<file path="config.mk">
export PLATFORM = ihp-sg13g2
export DESIGN_NAME = cnt_rr_sched
export DESIGN_NICKNAME = d
export VERILOG_FILES = /design/src/rtl/cnt_rr_sched.sv
export SDC_FILE = /design/constraint.sdc
export NUM_CORES = 1
export LEC_CHECK = 0
export ABC_AREA = 1
export ABC_CLOCK_PERIOD_IN_PS = 2700
export BUFFER_PORTS_ARGS = -buffer_cell sg13g2_buf_2
export CORE_ASPECT_RATIO = 2
export CORE_MARGIN = 20
export CORE_UTILIZATION = 25
export CTS_CLUSTER_SIZE = 6
export DETAILED_ROUTE_END_ITERATION = 10
export HOLD_SLACK_MARGIN = 0.06
export MAX_ROUTING_LAYER = Metal4
export PLACE_DENSITY_LB_ADDON = 0.3
export SLEW_MARGIN = 15
export SYNTH_ARGS = -nofsm -noshare
export SYNTH_HDL_FRONTEND = slang
export SYNTH_SLANG_ARGS = --single-unit
</file>
<file path="constraint.sdc">
create_clock -name clk -period 2.7 [get_ports clk]
set_input_delay 0.54 -clock clk [delete_from_list [all_inputs] [get_ports clk]]
set_output_delay 0.54 -clock clk [all_outputs]
set_load 0.02 [all_outputs]
</file>
<file path="src/rtl/cnt_rr_sched.sv">
// cnt_rr_sched -- round-robin front end for one shared 74193-style nibble counter.
// Each requester posts a read/inc/dec/load command through a valid/ready
// handshake. The block issues one single-cycle strobe to the counter, then
// returns the post-op count together with a wrap (or saturation) flag.
// Optional feature: define CNT_RR_SCHED_SAT_EN to make the counter saturate.
// When it is defined, an inc at the maximum count or a dec at zero is dropped
// and rsp_wrap reports the saturation hit.
module cnt_rr_sched #(
   parameter int NUM_REQ   = 4,
   parameter int WIDTH     = 4,
   parameter int START_DLY = 3
) (
   input  logic                         clk,
   input  logic                         reset,
   input  logic [NUM_REQ-1:0]           req_valid,
   input  logic [2*NUM_REQ-1:0]         req_op,
   input  logic [WIDTH*NUM_REQ-1:0]     req_data,
   output logic [NUM_REQ-1:0]           req_ready,
   output logic                         cnt_load_en,
   output logic                         cnt_inc_en,
   output logic                         cnt_dec_en,
   output logic [WIDTH-1:0]             cnt_din,
   input  logic [WIDTH-1:0]             cnt_dout,
   output logic                         rsp_valid,
   output logic [$clog2(NUM_REQ)-1:0]   rsp_id,
   output logic [WIDTH-1:0]             rsp_data,
   output logic                         rsp_wrap,
   output logic                         busy
);

   localparam int ID_W = $clog2(NUM_REQ);
   localparam logic [WIDTH-1:0] CNT_MAX = '1;
   localparam logic [WIDTH-1:0] CNT_MIN = '0;

   typedef enum logic [1:0] {
      ST_START = 2'd0,
      ST_IDLE  = 2'd1,
      ST_ISSUE = 2'd2,
      ST_RESP  = 2'd3
   } state_t;

   typedef enum logic [1:0] {
      OP_READ = 2'b00,
      OP_INC  = 2'b01,
      OP_DEC  = 2'b10,
      OP_LOAD = 2'b11
   } op_t;

   state_t                state;
   state_t                state_next;
   logic [START_DLY-1:0]  start_sr;
   logic [START_DLY-1:0]  start_sr_shift;
   logic [ID_W-1:0]       rr_ptr;
   logic [ID_W-1:0]       rr_ptr_next;
   logic [ID_W-1:0]       grant_id;
   op_t                   grant_op;
   logic [WIDTH-1:0]      pre_cnt;

   logic                  arb_found;
   logic [ID_W-1:0]       arb_id;
   op_t                   arb_op;
   logic [ID_W:0]         arb_sum;
   logic [NUM_REQ-1:0]    rot_valid;

   logic                  grant_valid;
   logic [WIDTH-1:0]      grant_data;
   logic                  at_max;
   logic                  at_min;
   logic                  sat_block;
   logic                  wrap_flag;

   // Start-up enable: ones shift in while in START, the last stage opens IDLE.
   assign start_sr_shift = {start_sr[START_DLY-1:0], 1'b1} >> 1 | (start_sr << 1) | START_DLY'(1);

   // Rotate the valid vector so bit 0 is the requester that rr_ptr points at.
   assign rot_valid = NUM_REQ'({req_valid, req_valid} >> rr_ptr);

   // Pointer after serving grant_id, wrapping at NUM_REQ (which need not be a power of two).
   assign rr_ptr_next = (grant_id == ID_W'(NUM_REQ - 1)) ? '0 : grant_id + ID_W'(1);

   // Pre-op boundary detection on the count captured when the strobe went out.
   assign at_max    = (pre_cnt == CNT_MAX);
   assign at_min    = (pre_cnt == CNT_MIN);
   assign wrap_flag = ((grant_op == OP_INC) && at_max) || ((grant_op == OP_DEC) && at_min);

   // Saturation suppression looks at the live count during ISSUE, before the strobe fires.
`ifdef CNT_RR_SCHED_SAT_EN
   assign sat_block = ((grant_op == OP_INC) && (cnt_dout == CNT_MAX)) ||
                      ((grant_op == OP_DEC) && (cnt_dout == CNT_MIN));
`else
   assign sat_block = 1'b0;
`endif

   // Round-robin search: first valid requester at or after rr_ptr, plus its op.
   always_comb begin
      arb_found = 1'b0;
      arb_id    = '0;
      arb_sum   = '0;
      arb_op    = OP_READ;
      for (int off = 0; off < NUM_REQ; off++) begin
         if (!arb_found && rot_valid[off]) begin
            arb_found = 1'b1;
            arb_sum   = {1'b0, rr_ptr} + (ID_W+1)'(off);
            if (arb_sum >= (ID_W+1)'(NUM_REQ)) begin
               arb_sum = arb_sum - (ID_W+1)'(NUM_REQ);
            end
            arb_id = arb_sum[ID_W-1:0];
         end
      end
      for (int i = 0; i < NUM_REQ; i++) begin
         if (arb_id == ID_W'(i)) begin
            arb_op = op_t'(req_op[2*i +: 2]);
         end
      end
   end

   // Live valid and load value of the granted requester; a dropped valid cancels the issue.
   always_comb begin
      grant_valid = 1'b0;
      grant_data  = '0;
      for (int i = 0; i < NUM_REQ; i++) begin
         if (grant_id == ID_W'(i)) begin
            grant_valid = req_valid[i];
            grant_data  = req_data[WIDTH*i +: WIDTH];
         end
      end
   end

   // FSM state register.
   always_ff @(posedge clk or posedge reset) begin
      if (reset) begin
         state <= ST_START;
      end else begin
         state <= state_next;
      end
   end

   // FSM next-state logic.
   always_comb begin
      state_next = state;
      case (state)
         ST_START: begin
            if (start_sr_shift[START_DLY-1]) begin
               state_next = ST_IDLE;
            end
         end
         ST_IDLE: begin
            if (arb_found) begin
               state_next = ST_ISSUE;
            end
         end
         ST_ISSUE: begin
            if (grant_valid) begin
               state_next = ST_RESP;
            end else begin
               state_next = ST_IDLE;
            end
         end
         ST_RESP: begin
            state_next = ST_IDLE;
         end
         default: begin
            state_next = ST_START;
         end
      endcase
   end

   // FSM outputs: counter strobes and ready in ISSUE, response fields in RESP.
   always_comb begin
      req_ready   = '0;
      cnt_load_en = 1'b0;
      cnt_inc_en  = 1'b0;
      cnt_dec_en  = 1'b0;
      cnt_din     = '0;
      rsp_valid   = 1'b0;
      rsp_id      = '0;
      rsp_data    = '0;
      rsp_wrap    = 1'b0;
      busy        = (state != ST_IDLE);
      case (state)
         ST_ISSUE: begin
            if (grant_valid) begin
               req_ready = NUM_REQ'(1) << grant_id;
               case (grant_op)
                  OP_INC:  cnt_inc_en = !sat_block;
                  OP_DEC:  cnt_dec_en = !sat_block;
                  OP_LOAD: begin
                     cnt_load_en = 1'b1;
                     cnt_din     = grant_data;
                  end
                  default: begin
                     cnt_load_en = 1'b0;
                  end
               endcase
            end
         end
         ST_RESP: begin
            rsp_valid = 1'b1;
            rsp_id    = grant_id;
            rsp_data  = cnt_dout;
            rsp_wrap  = wrap_flag;
         end
         default: begin
            rsp_valid = 1'b0;
         end
      endcase
   end

   // Datapath registers: start-up delay, grant capture, pre-op count and round-robin pointer.
   always_ff @(posedge clk or posedge reset) begin
      if (reset) begin
         start_sr <= '0;
         rr_ptr   <= '0;
         grant_id <= '0;
         grant_op <= OP_READ;
         pre_cnt  <= '0;
      end else begin
         if (state == ST_START) begin
            start_sr <= start_sr_shift;
         end
         if ((state == ST_IDLE) && arb_found) begin
            grant_id <= arb_id;
            grant_op <= arb_op;
         end
         if ((state == ST_ISSUE) && grant_valid) begin
            pre_cnt <= cnt_dout;
            rr_ptr  <= rr_ptr_next;
         end
      end
   end

endmodule

</file>
After elaboration in Yosys (flattened, before gate mapping)
Index checks and enable logic that the tools add are counted.

operators by class
  shift-type cells = 2
  bitwise operators = 1
  eq/ne operators = 16
  magnitude comparators = 4
  $add $sub $neg = 8
  reduce and logical (&&, ||, !) cells = 16
  multiplexer cells = 47

operators with widths
  kind                                                               count
  2-to-1 mux 4 bit                                                   10
  2-to-1 mux 2 bit                                                   17
  2-to-1 mux 1 bit                                                   19
  == test 2 bit, second input constant                               8
  greater-or-equal comparator 3 bit, second input constant           3
  == test 2 x 1 -> 1 bit, second input constant                      4
  case mux 2 bit (4 select lines)                                    1
  right shift 8 x 2 -> 4 bit                                         1
  subtractor 2 x 1 -> 2 bit, second input constant                   4
  logical AND 1 bit                                                  7
  adder 2 x 2 -> 3 bit, second input constant                        2
  zero test 2 bit                                                    3
  == test 4 bit, second input constant                               1
  zero test 4 bit                                                    1
  != test 2 bit, second input constant                               2
  << shifter 1 x 2 -> 4 bit, first input constant                    1
  adder 2 x 1 -> 3 bit, second input constant                        1
  greater-or-equal comparator 2 x 3 -> 1 bit, second input constant  1
  zero test 1 bit                                                    3
  OR 3 bit                                                           1
  adder 2 x 1 -> 2 bit, second input constant                        1
  != test 2 x 1 -> 1 bit, second input constant                      1
  AND reduction 2 bit                                                1
  logical OR 1 bit                                                   1

storage, ports and cells
  word-level logic and storage cells = 100
  bits of input ports = 34
  register bits after elaboration = 15
  output and inout port bits = 20

Longest topological paths before layout
Gate-level depths: netlist of the first run.

  word-level depth = 16
  gate-level depth with buffers = 16
  gate-level depth less buffers = 15

Worst setup path before layout of the first run
No wires, ideal clock.

  kind = input to output
  start = input port req_valid[0]
  end = output port cnt_din[0]
  arrival = 1.192 ns
  setup slack = 0.968 ns
  stages on the path = 6
  buffers on the path = 0
  data required time = 2.160 ns
  cell sequence = nand2_1 -> nand4_1 -> nand2_2 -> nor3_2 -> inv_1 -> a21oi_1

on the way
  longest elaborated chain between the ends = 6

ends and longest elaborated chain
  item                            RTL line  text
  start, declared                 15        input logic [NUM_REQ-1:0] req_valid,
  2-to-1 mux 1 bit (4 in series)  122       if (grant_id == ID_W'(i)) begin
  2-to-1 mux 4 bit                182       if (grant_valid) begin
  2-to-1 mux 4 bit                180       case (state)
  end, declared                   22        output logic [WIDTH-1:0] cnt_din,

Every way passes these cells.

Worst setup path in the final report of the first run
  start = register grant_id[0]
  end = output port cnt_din[0]

on the way
  longest elaborated chain between the ends = 8
  elaborated cells on any way between the ends = 15
  classes of those cells = eq/ne: 3; mux: 11; reduce/logical: 1

ends and longest elaborated chain
  item                            RTL line  text
  start, declared                 55        logic [ID_W-1:0] grant_id;
  start signal, assigned          222       grant_id <= arb_id;
  zero test 2 bit                 122
  2-to-1 mux 4 bit (4 in series)  122
  2-to-1 mux 4 bit                184       case (grant_op)
  2-to-1 mux 4 bit (*)            182
  2-to-1 mux 4 bit (*)            180

Mark *: on every way between the ends. The rest lies on a longest branch, timed or not.

==> results.json, run 1 <==
{
  "grt_overflow": 0,
  "fin_nets": 263,
  "arrival_ns": 1.47,
  "ys_ff_latch": 15,
  "cp_data_required_time_ns": 2.16,
  "vias": 1249,
  "slew_viol_final": 0,
  "clock-root-buffer": "buf_4",
  "setup-violations-final": 0,
  "syn_inst": 167,
  "synth.distinct_cells": 25,
  "wl_um": 5750,
  "firstDrtPassIters": 4,
  "cts_hold_buf": 0,
  "io_pins": 54,
  "die_h_um": 169,
  "regArea_um2": 735,
  "fin_skew_ns": 0.00413,
  "fmax_mhz": 498,
  "worstPathCellList": "inv_1, nor2_1, nand2_1, nand4_1, nand2_2, nor3_2, inv_1, a21oi_1, buf_2",
  "grt_usage_pct": 6.67,
  "grt_max_degree": 9,
  "crit_type": "register to output port",
  "yosysSeqAreaShare_pct": 35.2,
  "wl_metal2_um": 3940,
  "cp_common_cell": "inv_1",
  "startpoint": "grant_id[0]",
  "min_period_over_period_pct": 74.4,
  "core_um2": 8020,
  "multi_input_area_um2": 1150,
  "layout-drive-gt1-share_pct": 38.2,
  "drtIter0Drc": 62,
  "taps": 0,
  "placement_rows": 33,
  "worstMarginPinSlew_ns": 0.309,
  "num-fill-cells": 579,
  "min-delay-start": "start_sr[2]",
  "worstPathMaxFanout": 6,
  "cts_tree": "built",
  "layout_common_cells": "53 x buf_2, 33 x nand2_1, 21 x inv_1, 16 x nor2_1",
  "place_hpwl_um": 5070,
  "grt_setup_unrepaired": "false",
  "cp-start-kind": "register",
  "cts_resized": 0,
  "hold_class": "register to register",
  "place_congestion": 0.655,
  "p_leak_uw": 0.344,
  "maxCapViolCount": 0,
  "r2r-start": "rr_ptr[0]",
  "dpl-instance-area_um2": 2540,
  "setup-tns-final_ns": 0,
  "period_needed_ns": 2.01,
  "dieWidth_um": 105,
  "ys_warn_count": 1,
  "peakVddDrop_mv": 4.93,
  "netlist_area_um2": 2090,
  "numCtsBuffers": 5,
  "final_common_cell": "buf_2",
  "antenna_found_initial": 0,
  "synth_ff_type": "dfrbpq_1",
  "antenna_cells": 0,
  "wl_metal3_um": 1620,
  "drc": 0,
  "die_area_um2": 17700,
  "clockBufferDepth": 2,
  "wire_per_inst_um": 25.2,
  "finalHoldViolations": 0,
  "slew_headroom_pct": 87.7,
  "clk_pin_slew_ns": 0.03,
  "synth.avg_cell_area_um2": 12.5,
  "cts_htree_levels": 2,
  "syn_to_final_growth_pct": 25.5,
  "design_area_um2": 2620,
  "clk_latency_ns": 0.18,
  "postRouteAntennaNets": 0,
  "critPathSlowestCell": "dfrbpq_1",
  "fanout_violations": 0,
  "initial_utilization_pct": 26.0,
  "cts_setup_buffers": 0,
  "max_stage_delay_ns": 0.25,
  "grt_first_pass_wirelength_um": 8650,
  "end_kind": "output port",
  "metal4_length_um": 186,
  "power_density_nw_per_um2": 459,
  "cts.sinks": 15,
  "synth_nets": 201,
  "via_per_inst": 5.48,
  "numPortBuffers": 53,
  "grt_pass1_vias": 1246,
  "status": "complete, no violations"
}
==> registers in the layout, summed over array words and instances (netlist names) <==
signal,flops
pre_cnt,4
start_sr,3
grant_id,2
grant_op,2
rr_ptr,2
state,2
==> worst paths after layout <==
| path | slack [ns] | end | cells after the start |
|---|---|---|---|
| max reg2reg | 1.32 | grant_op[0] | 9 |
| min | 0.29 | start_sr[2] | 2 |
| max in group asynchronous | 1.80 | grant_id[0] | 3 |
| max | 0.69 | cnt_din[0] | 9 |
| min reg2reg | 0.29 | start_sr[2] | 2 |
| min in group asynchronous | 0.66 | pre_cnt[1] | 2 |
==> cells in the mapped netlist, types with 2 or more instances <==
master | count | area, um^2
nor2_1 | 16 | 116
nand2_1 | 33 | 240
o21ai_1 | 8 | 72.6
dfrbpq_1 | 15 | 735
nand2_2 | 15 | 163
a21oi_1 | 11 | 99.8
nor2b_2 | 5 | 63.5
nor3_1 | 4 | 36.3
inv_1 | 20 | 109
nand4_1 | 2 | 21.8
nand3_1 | 13 | 118
a22oi_1 | 8 | 86.8
nor2_2 | 5 | 54.4
==> area by class of cell <==
| type | instances | share of cell area, % |
|---|---|---|
| timing repair buffer | 57 | 19.4 |
| clock buffer | 5 | 2.77 |
| inverter | 23 | 5.54 |
| clock inverter | 1 | 0.208 |
| sequential | 15 | 28.0 |
| multi-input combinational | 127 | 44.0 |
==> stage by stage <==
| stage | std cells | setup WS (ns) | power (uW) | hold WS (ns) | utilization (%) |
|---|---|---|---|---|---|
| finish | 228 | 0.691 | 1200 | 0.287 | 32.7 |
| global route | 228 | 0.498 | 1300 | 0.307 | 32.7 |
| CTS | 228 | 0.694 | 1210 | 0.285 | 32.7 |
| detailed placement | 222 | 0.855 | 1090 | 0.275 | 31.7 |
| global placement | 222 | 0.904 | 1090 | 0.274 | 31.7 |
| floorplan | 167 | 0.968 | 931 | 0.260 | - |
==> worst max-delay path: cells and delay by family, from the launching register on <==
kind / cells / cell delay [ns]
simple gates: 5 / 0.64
flops: 1 / 0.25
buf+inv: 3 / 0.30
compound gates: 1 / 0.10
==> cell families (layout without fill, tap and decap cells) <==
family	after synthesis	after routing	share of synthesized area (%)
compound gates	27	27	12.4
xor+xnor	1	1	0.695
buf+inv	25	86	9.56
flops	15	15	35.2
simple gates	99	99	42.1
==> per-layer routing <==
layer	global-route usage (%)	vias up	part of all wire [%]
Metal1	-	677	-
Metal4	0.0556	0	3.2
Metal2	15.9	548	69
Metal3	4.72	24	28
Metal5	-	-	0
==> power by group <==
group	switching [uW]	internal (uW)	total, uW
Combinational	383	225	608
Clock	52.7	68.8	122
Sequential	58.9	413	472
Power figures use the tool's default switching activity.
==> run 2, diff against run 1 <==
--- a/config.mk
+++ b/config.mk
@@ -5,10 +5,9 @@
 export SDC_FILE = /design/constraint.sdc
 export NUM_CORES = 1
 export LEC_CHECK = 0
-export ABC_AREA = 1
-export ABC_CLOCK_PERIOD_IN_PS = 2700
+export ABC_AREA = 0
+export ABC_CLOCK_PERIOD_IN_PS = 1900
 export BUFFER_PORTS_ARGS = -buffer_cell sg13g2_buf_2
-export CORE_ASPECT_RATIO = 2
 export CORE_MARGIN = 20
 export CORE_UTILIZATION = 25
 export CTS_CLUSTER_SIZE = 6
==> constraint.sdc (replaced) <==
create_clock -name clk -period 1.9 [get_ports clk]
set_input_delay 0.38 -clock clk [delete_from_list [all_inputs] [get_ports clk]]
set_output_delay 0.38 -clock clk [all_outputs]
set_load 0.02 [all_outputs]
==> run 2 against run 1 <==
Effect of this change:
- sequential power is 47% higher
- hold slack gained 0.0018 ns
- critical endpoint is now cnt_din[2]
- sequential cell count unchanged
- register-to-register slack worse by 0.68 ns
- area after synthesis down 16%
- core utilization increased by 2.5 points
- global-route usage decreased by 0.92 points
- sequential share of layout area increased by 3.7 points
==> results.json, run 2 <==
{
  "status": "complete, no violations",
  "end_kind": "output port",
  "fin_nets": 194,
  "worstMarginPinSlew_ns": 0.277,
  "die_area_um2": 15300,
  "hold_class": "register to register",
  "antenna_found_initial": 0,
  "yosysTopAreaCell": "dfrbpq_1",
  "fin_skew_ns": 0.00267,
  "antenna_cells": 0,
  "netlist_area_um2": 1750,
  "cts_resized": 0,
  "cp_data_required_time_ns": 1.52,
  "top_regs": "pre_cnt: 4 flops, start_sr: 3 flops",
  "final_common_cell": "buf_2",
  "slew_headroom_pct": 89.0,
  "top_register": "pre_cnt",
  "wl_um": 4550,
  "vias": 904,
  "io_pins": 54,
  "taps": 0,
  "layout_common_cells": "53 x buf_2, 15 x dfrbpq_1, 10 x inv_1, 8 x nand2_1, 8 x and2_1",
  "cp-start-kind": "register",
  "ys_warn_count": 1,
  "clk_latency_ns": 0.18,
  "die_h_um": 124,
  "cts_setup_buffers": 0,
  "fanout_violations": 0,
  "clockBufferDepth": 2,
  "hold_ws_ns": 0.289,
  "crit_type": "register to output port",
  "setup-violations-final": 0,
  "yosys.area.top_type_share_pct": 42.1,
  "numPortBuffers": 53,
  "yosys-top-cells-area": "dfrbpq_1 42%, mux4_1 15%, mux2_1 6.2%",
  "clk_pin_slew_ns": 0.04,
  "initial_utilization_pct": 26.5,
  "finalHoldViolations": 0,
  "worstPathCellList": "mux4_1, nand4_1, nor2b_1, buf_2",
  "min-delay-start": "start_sr[2]",
  "core_um2": 6590,
  "grt_usage_pct": 5.75,
  "yosysMostFrequentCell": "dfrbpq_1",
  "placement_rows": 21,
  "via_per_inst": 5.69,
  "grt_overflow": 0,
  "power_density_nw_per_um2": 621,
  "syn_to_final_growth_pct": 32.7,
  "critPathSlowestCell": "dfrbpq_1",
  "cts_tree": "built",
  "finish.utilization_pct": 35.2,
  "ys_ff_latch": 15,
  "numCtsBuffers": 5,
  "power_uw": 1440,
  "worstPathMaxFanout": 8,
  "wire_per_inst_um": 28.6,
  "synth.distinct_cells": 24,
  "cts.sinks": 15,
  "dpl-instance-area_um2": 2240,
  "place_hpwl_um": 3940,
  "grt_max_degree": 9,
  "synth_nets": 132,
  "firstDrtPassIters": 4,
  "r2r-start": "grant_id[0]",
  "arrival_ns": 1.24,
  "synth.avg_cell_area_um2": 17.8,
  "clock-root-buffer": "buf_4",
  "fmax_mhz": 617,
  "slew_viol_final": 0,
  "period_needed_ns": 1.62,
  "design_area_um2": 2320,
  "drtIter0Drc": 22,
  "largest_register_ffs": 4,
  "maxCapViolCount": 0,
  "max_stage_delay_ns": 0.32,
  "setup-tns-final_ns": 0,
  "cts_htree_levels": 2,
  "min_period_over_period_pct": 85.2,
  "layout-drive-gt1-share_pct": 37.7,
  "yosysSeqAreaShare_pct": 42.1,
  "synth_ff_type": "dfrbpq_1",
  "place_congestion": 0.731,
  "synthTopCellsByCount": "15 x dfrbpq_1, 9 x inv_1, 8 x and2_1, 8 x nand2_1, 7 x mux4_1",
  "grt_first_pass_wirelength_um": 6800,
  "p_leak_uw": 0.277,
  "postRouteAntennaNets": 0,
  "syn_inst": 98,
  "peakVddDrop_mv": 2.73,
  "drc": 0,
  "grt_setup_unrepaired": "false",
  "dieWidth_um": 124,
  "grt_pass1_vias": 980,
  "startpoint": "grant_id[0]",
  "cts_hold_buf": 0
}
## run 2: cell count changes after synthesis, moves of 6 or more
| cell | change |
|---|---|
| a21oi_1 | -7 |
| a22oi_1 | -8 |
| and2_1 | +7 |
| inv_1 | -11 |
| mux2_1 | +6 |
| mux4_1 | +7 |
| nand2_1 | -25 |
| nand2_2 | -15 |
| nand3_1 | -13 |
| nor2_1 | -11 |
## run 2: critical path: cells and delay by family (launching register included)
| kind | cells | cell delay, ns |
|---|---|---|
| AND/OR/NAND/NOR | 2 | 0.38 |
| buffers and inverters | 1 | 0.13 |
| multiplexers | 1 | 0.23 |
| flip-flops | 1 | 0.32 |
## run 2: worst paths after layout
check | endpoint | slack (ns) | depth (start not counted)
max reg2reg | rr_ptr[0] | 0.64 | 6
min | start_sr[2] | 0.29 | 1
min reg2reg | start_sr[2] | 0.29 | 1
max in group asynchronous | grant_id[1] | 1.17 | 3
min in group asynchronous | start_sr[1] | 0.48 | 2
max | cnt_din[2] | 0.28 | 4
## run 2: layout make-up
| class | instances | area, um^2 |
|---|---|---|
| Clock inverter | 1 | 5.44 |
| Timing Repair Buffer | 59 | 524 |
| Multi-Input combinational cell | 70 | 931 |
| Sequential cell | 15 | 735 |
| Clock buffer | 5 | 72.6 |
| Fill cell | 446 | 4270 |
| Inverter | 9 | 49.0 |
## run 2: power by group
group	switching (uW)	internal (uW)
logic	238	336
clock network	74.7	97.8
registers	103	589
total	416	1020
## run 2: cell families (layout without fill, tap and decap cells)
group | Yosys count | after routing | share of synthesized area (%)
compound gates | 15 | 15 | 9.36
simple gates | 40 | 40 | 20.5
mux | 14 | 14 | 22.7
buf+inv | 13 | 74 | 4.57
xor+xnor | 1 | 1 | 0.832
flops | 15 | 15 | 42.1
## run 2: metrics by stage
stage	worst slack, ns	cells
finish	0.280	159
global route	0.149	159
CTS	0.245	159
detailed placement	0.333	153
global placement	0.380	153
floorplan	0.540	98
## run 2: layer usage
layer	vias to the layer above	track usage (%)	part of all wire [%]	wire length, um
Metal1	489	-	-	-
Metal2	403	11.3	58	2650
Metal3	12	5.93	40	1830
Metal4	0	0	1.3	60
Metal5	-	-	0	0
==> run 3, diff against run 2 <==
--- a/config.mk
+++ b/config.mk
@@ -14,7 +14,6 @@
 export DETAILED_ROUTE_END_ITERATION = 10
 export HOLD_SLACK_MARGIN = 0.06
 export MAX_ROUTING_LAYER = Metal4
-export PLACE_DENSITY_LB_ADDON = 0.3
 export SLEW_MARGIN = 15
 export SYNTH_ARGS = -nofsm -noshare
 export SYNTH_HDL_FRONTEND = slang
==> run 3 against run 2 <==
Effect of this change:
- clock power is essentially flat
- register-to-register slack improved by 0.03 ns
- sequential share of layout area grew 0.10 points
==> results.json, run 3 (same netlist as run 2, synthesis figures left out) <==
{
  "place_congestion": 0.633,
  "power_density_nw_per_um2": 624,
  "cts_setup_buffers": 0,
  "maxCapViolCount": 0,
  "min_to": "start_sr[2]",
  "fmax_mhz": 631,
  "slew_viol_final": 0,
  "hold_class": "register to register",
  "hold_depth": 1,
  "min-delay-start": "start_sr[2]",
  "place_hpwl_um": 3810,
  "antenna_cells": 0,
  "setup-tns-final_ns": 0,
  "wl_metal3_um": 1580,
  "r2r-start": "grant_id[0]",
  "power_uw": 1440,
  "firstDrtPassIters": 4,
  "fin_nets": 193,
  "final_common_cell": "buf_2",
  "finish.utilization_pct": 35.0,
  "taps": 0,
  "grt_overflow": 0,
  "grt_pass1_vias": 916,
  "min_period_over_period_pct": 83.3,
  "initial_utilization_pct": 26.5,
  "vias": 888,
  "setup-violations-final": 0,
  "grt_first_pass_wirelength_um": 6660,
  "top_regs": "pre_cnt: 4 flops, start_sr: 3 flops",
  "arrival_ns": 1.20,
  "switching_share_pct": 28.9,
  "finalHoldViolations": 0,
  "clk_pin_slew_ns": 0.04,
  "comb_power_share_pct": 41.5,
  "drtIter0Drc": 29,
  "syn_to_final_growth_pct": 32.3,
  "clock-root-buffer": "buf_4",
  "largest_register_ffs": 4,
  "peakVddDrop_mv": 2.42,
  "fin_skew_ns": 0.00286,
  "wl_um": 4470,
  "highest_layer": "Metal4",
  "p_int_uw": 1020,
  "clk_latency_ns": 0.18,
  "cts_resized": 0,
  "core_um2": 6590,
  "die_area_um2": 15300,
  "period_needed_ns": 1.58,
  "num-fill-cells": 452,
  "fanout_violations": 0,
  "drc": 0,
  "metal4_length_um": 14,
  "p_leak_uw": 0.276,
  "cts.sinks": 15,
  "cp_data_required_time_ns": 1.52,
  "cts_hold_buf": 0,
  "wl_metal2_um": 2880,
  "p_seq_share_pct": 46.6,
  "numCtsBuffers": 5,
  "clockBufferDepth": 2,
  "cts_tree": "built",
  "end_kind": "output port",
  "grt_setup_unrepaired": "false",
  "top_register": "pre_cnt",
  "cp-start-kind": "register",
  "dieWidth_um": 124,
  "grt_max_degree": 9,
  "r2r_slack_ns": 0.67,
  "r2r_cells": 4,
  "hold_ws_ns": 0.284,
  "antenna_found_initial": 0,
  "wire_per_inst_um": 28.3,
  "numPortBuffers": 53,
  "grt_usage_pct": 5.80,
  "p_clk_share_pct": 11.9,
  "r2r_end": "pre_cnt[0]",
  "via_per_inst": 5.62,
  "postRouteAntennaNets": 0,
  "die_h_um": 124,
  "worstPathMaxFanout": 7,
  "io_pins": 54,
  "p_sw_uw": 416,
  "startpoint": "grant_id[0]",
  "crit_type": "register to output port",
  "cts_htree_levels": 2,
  "status": "complete, no violations",
  "layout_common_cells": "53 x buf_2, 15 x dfrbpq_1, 10 x inv_1, 8 x nand2_1, 8 x and2_1",
  "worstMarginPinSlew_ns": 0.263,
  "placement_rows": 21,
  "slew_headroom_pct": 89.5,
  "layout-drive-gt1-share_pct": 38.0
}
==> run 3: cell types whose count changed in the layout (fill, tap and decap cells not counted) <==
| cell | delta |
|---|---|
| buf_1 | -1 |
==> run 3: through the flow <==
stage | area (um^2) | setup slack (ns) | instances
5_1_grt | 2310 | 0.148 | 158
3_5_place_dp | 2230 | 0.372 | 152
3_3_place_gp | 2230 | 0.374 | 152
6_report | 2310 | 0.316 | 158
2_1_floorplan | 1750 | 0.540 | 98
4_1_cts | 2310 | 0.283 | 158
==> run 3: layout make-up <==
type	count	area (um^2)	area share [%]
Sequential cell	15	735	31.8
Multi-Input combinational cell	70	931	40.3
Clock buffer	5	72.6	3.14
Timing Repair Buffer	58	517	22.4
Inverter	9	49.0	2.12
Clock inverter	1	5.44	0.236
==> run 3: worst max path at each step <==
| stage | endpoint | slack [ns] |
|---|---|---|
| floorplan | cnt_dec_en | 0.54 |
| global placement | cnt_din[3] | 0.37 |
| detailed placement | cnt_din[3] | 0.37 |
| CTS | cnt_din[3] | 0.28 |
| global route | cnt_din[3] | 0.15 |
| finish | cnt_din[0] | 0.32 |
==> run 3: layer usage <==
metal,vias to the layer above,global-route usage (%)
Metal5,-,-
Metal3,6,5.52
Metal1,486,-
Metal4,0,0
Metal2,396,12.0
==> run 3: power by group through the flow <==
| stage | clock (uW) | sequential [uW] | combinational [uW] |
|---|---|---|---|
| 6_report | 171 | 671 | 598 |
| 5_1_grt | 190 | 682 | 649 |
| 4_1_cts | 177 | 673 | 603 |
| 3_5_place_dp | 0 | 675 | 602 |
| 3_3_place_gp | 0 | 674 | 601 |
| 2_1_floorplan | 0 | 647 | 461 |
==> run 3: worst max-delay path: stages, from the launching register on <==
cell	delay [ns]
dfrbpq_1	0.31
mux4_1	0.23
nand4_1	0.26
nor2b_1	0.10
buf_2	0.12
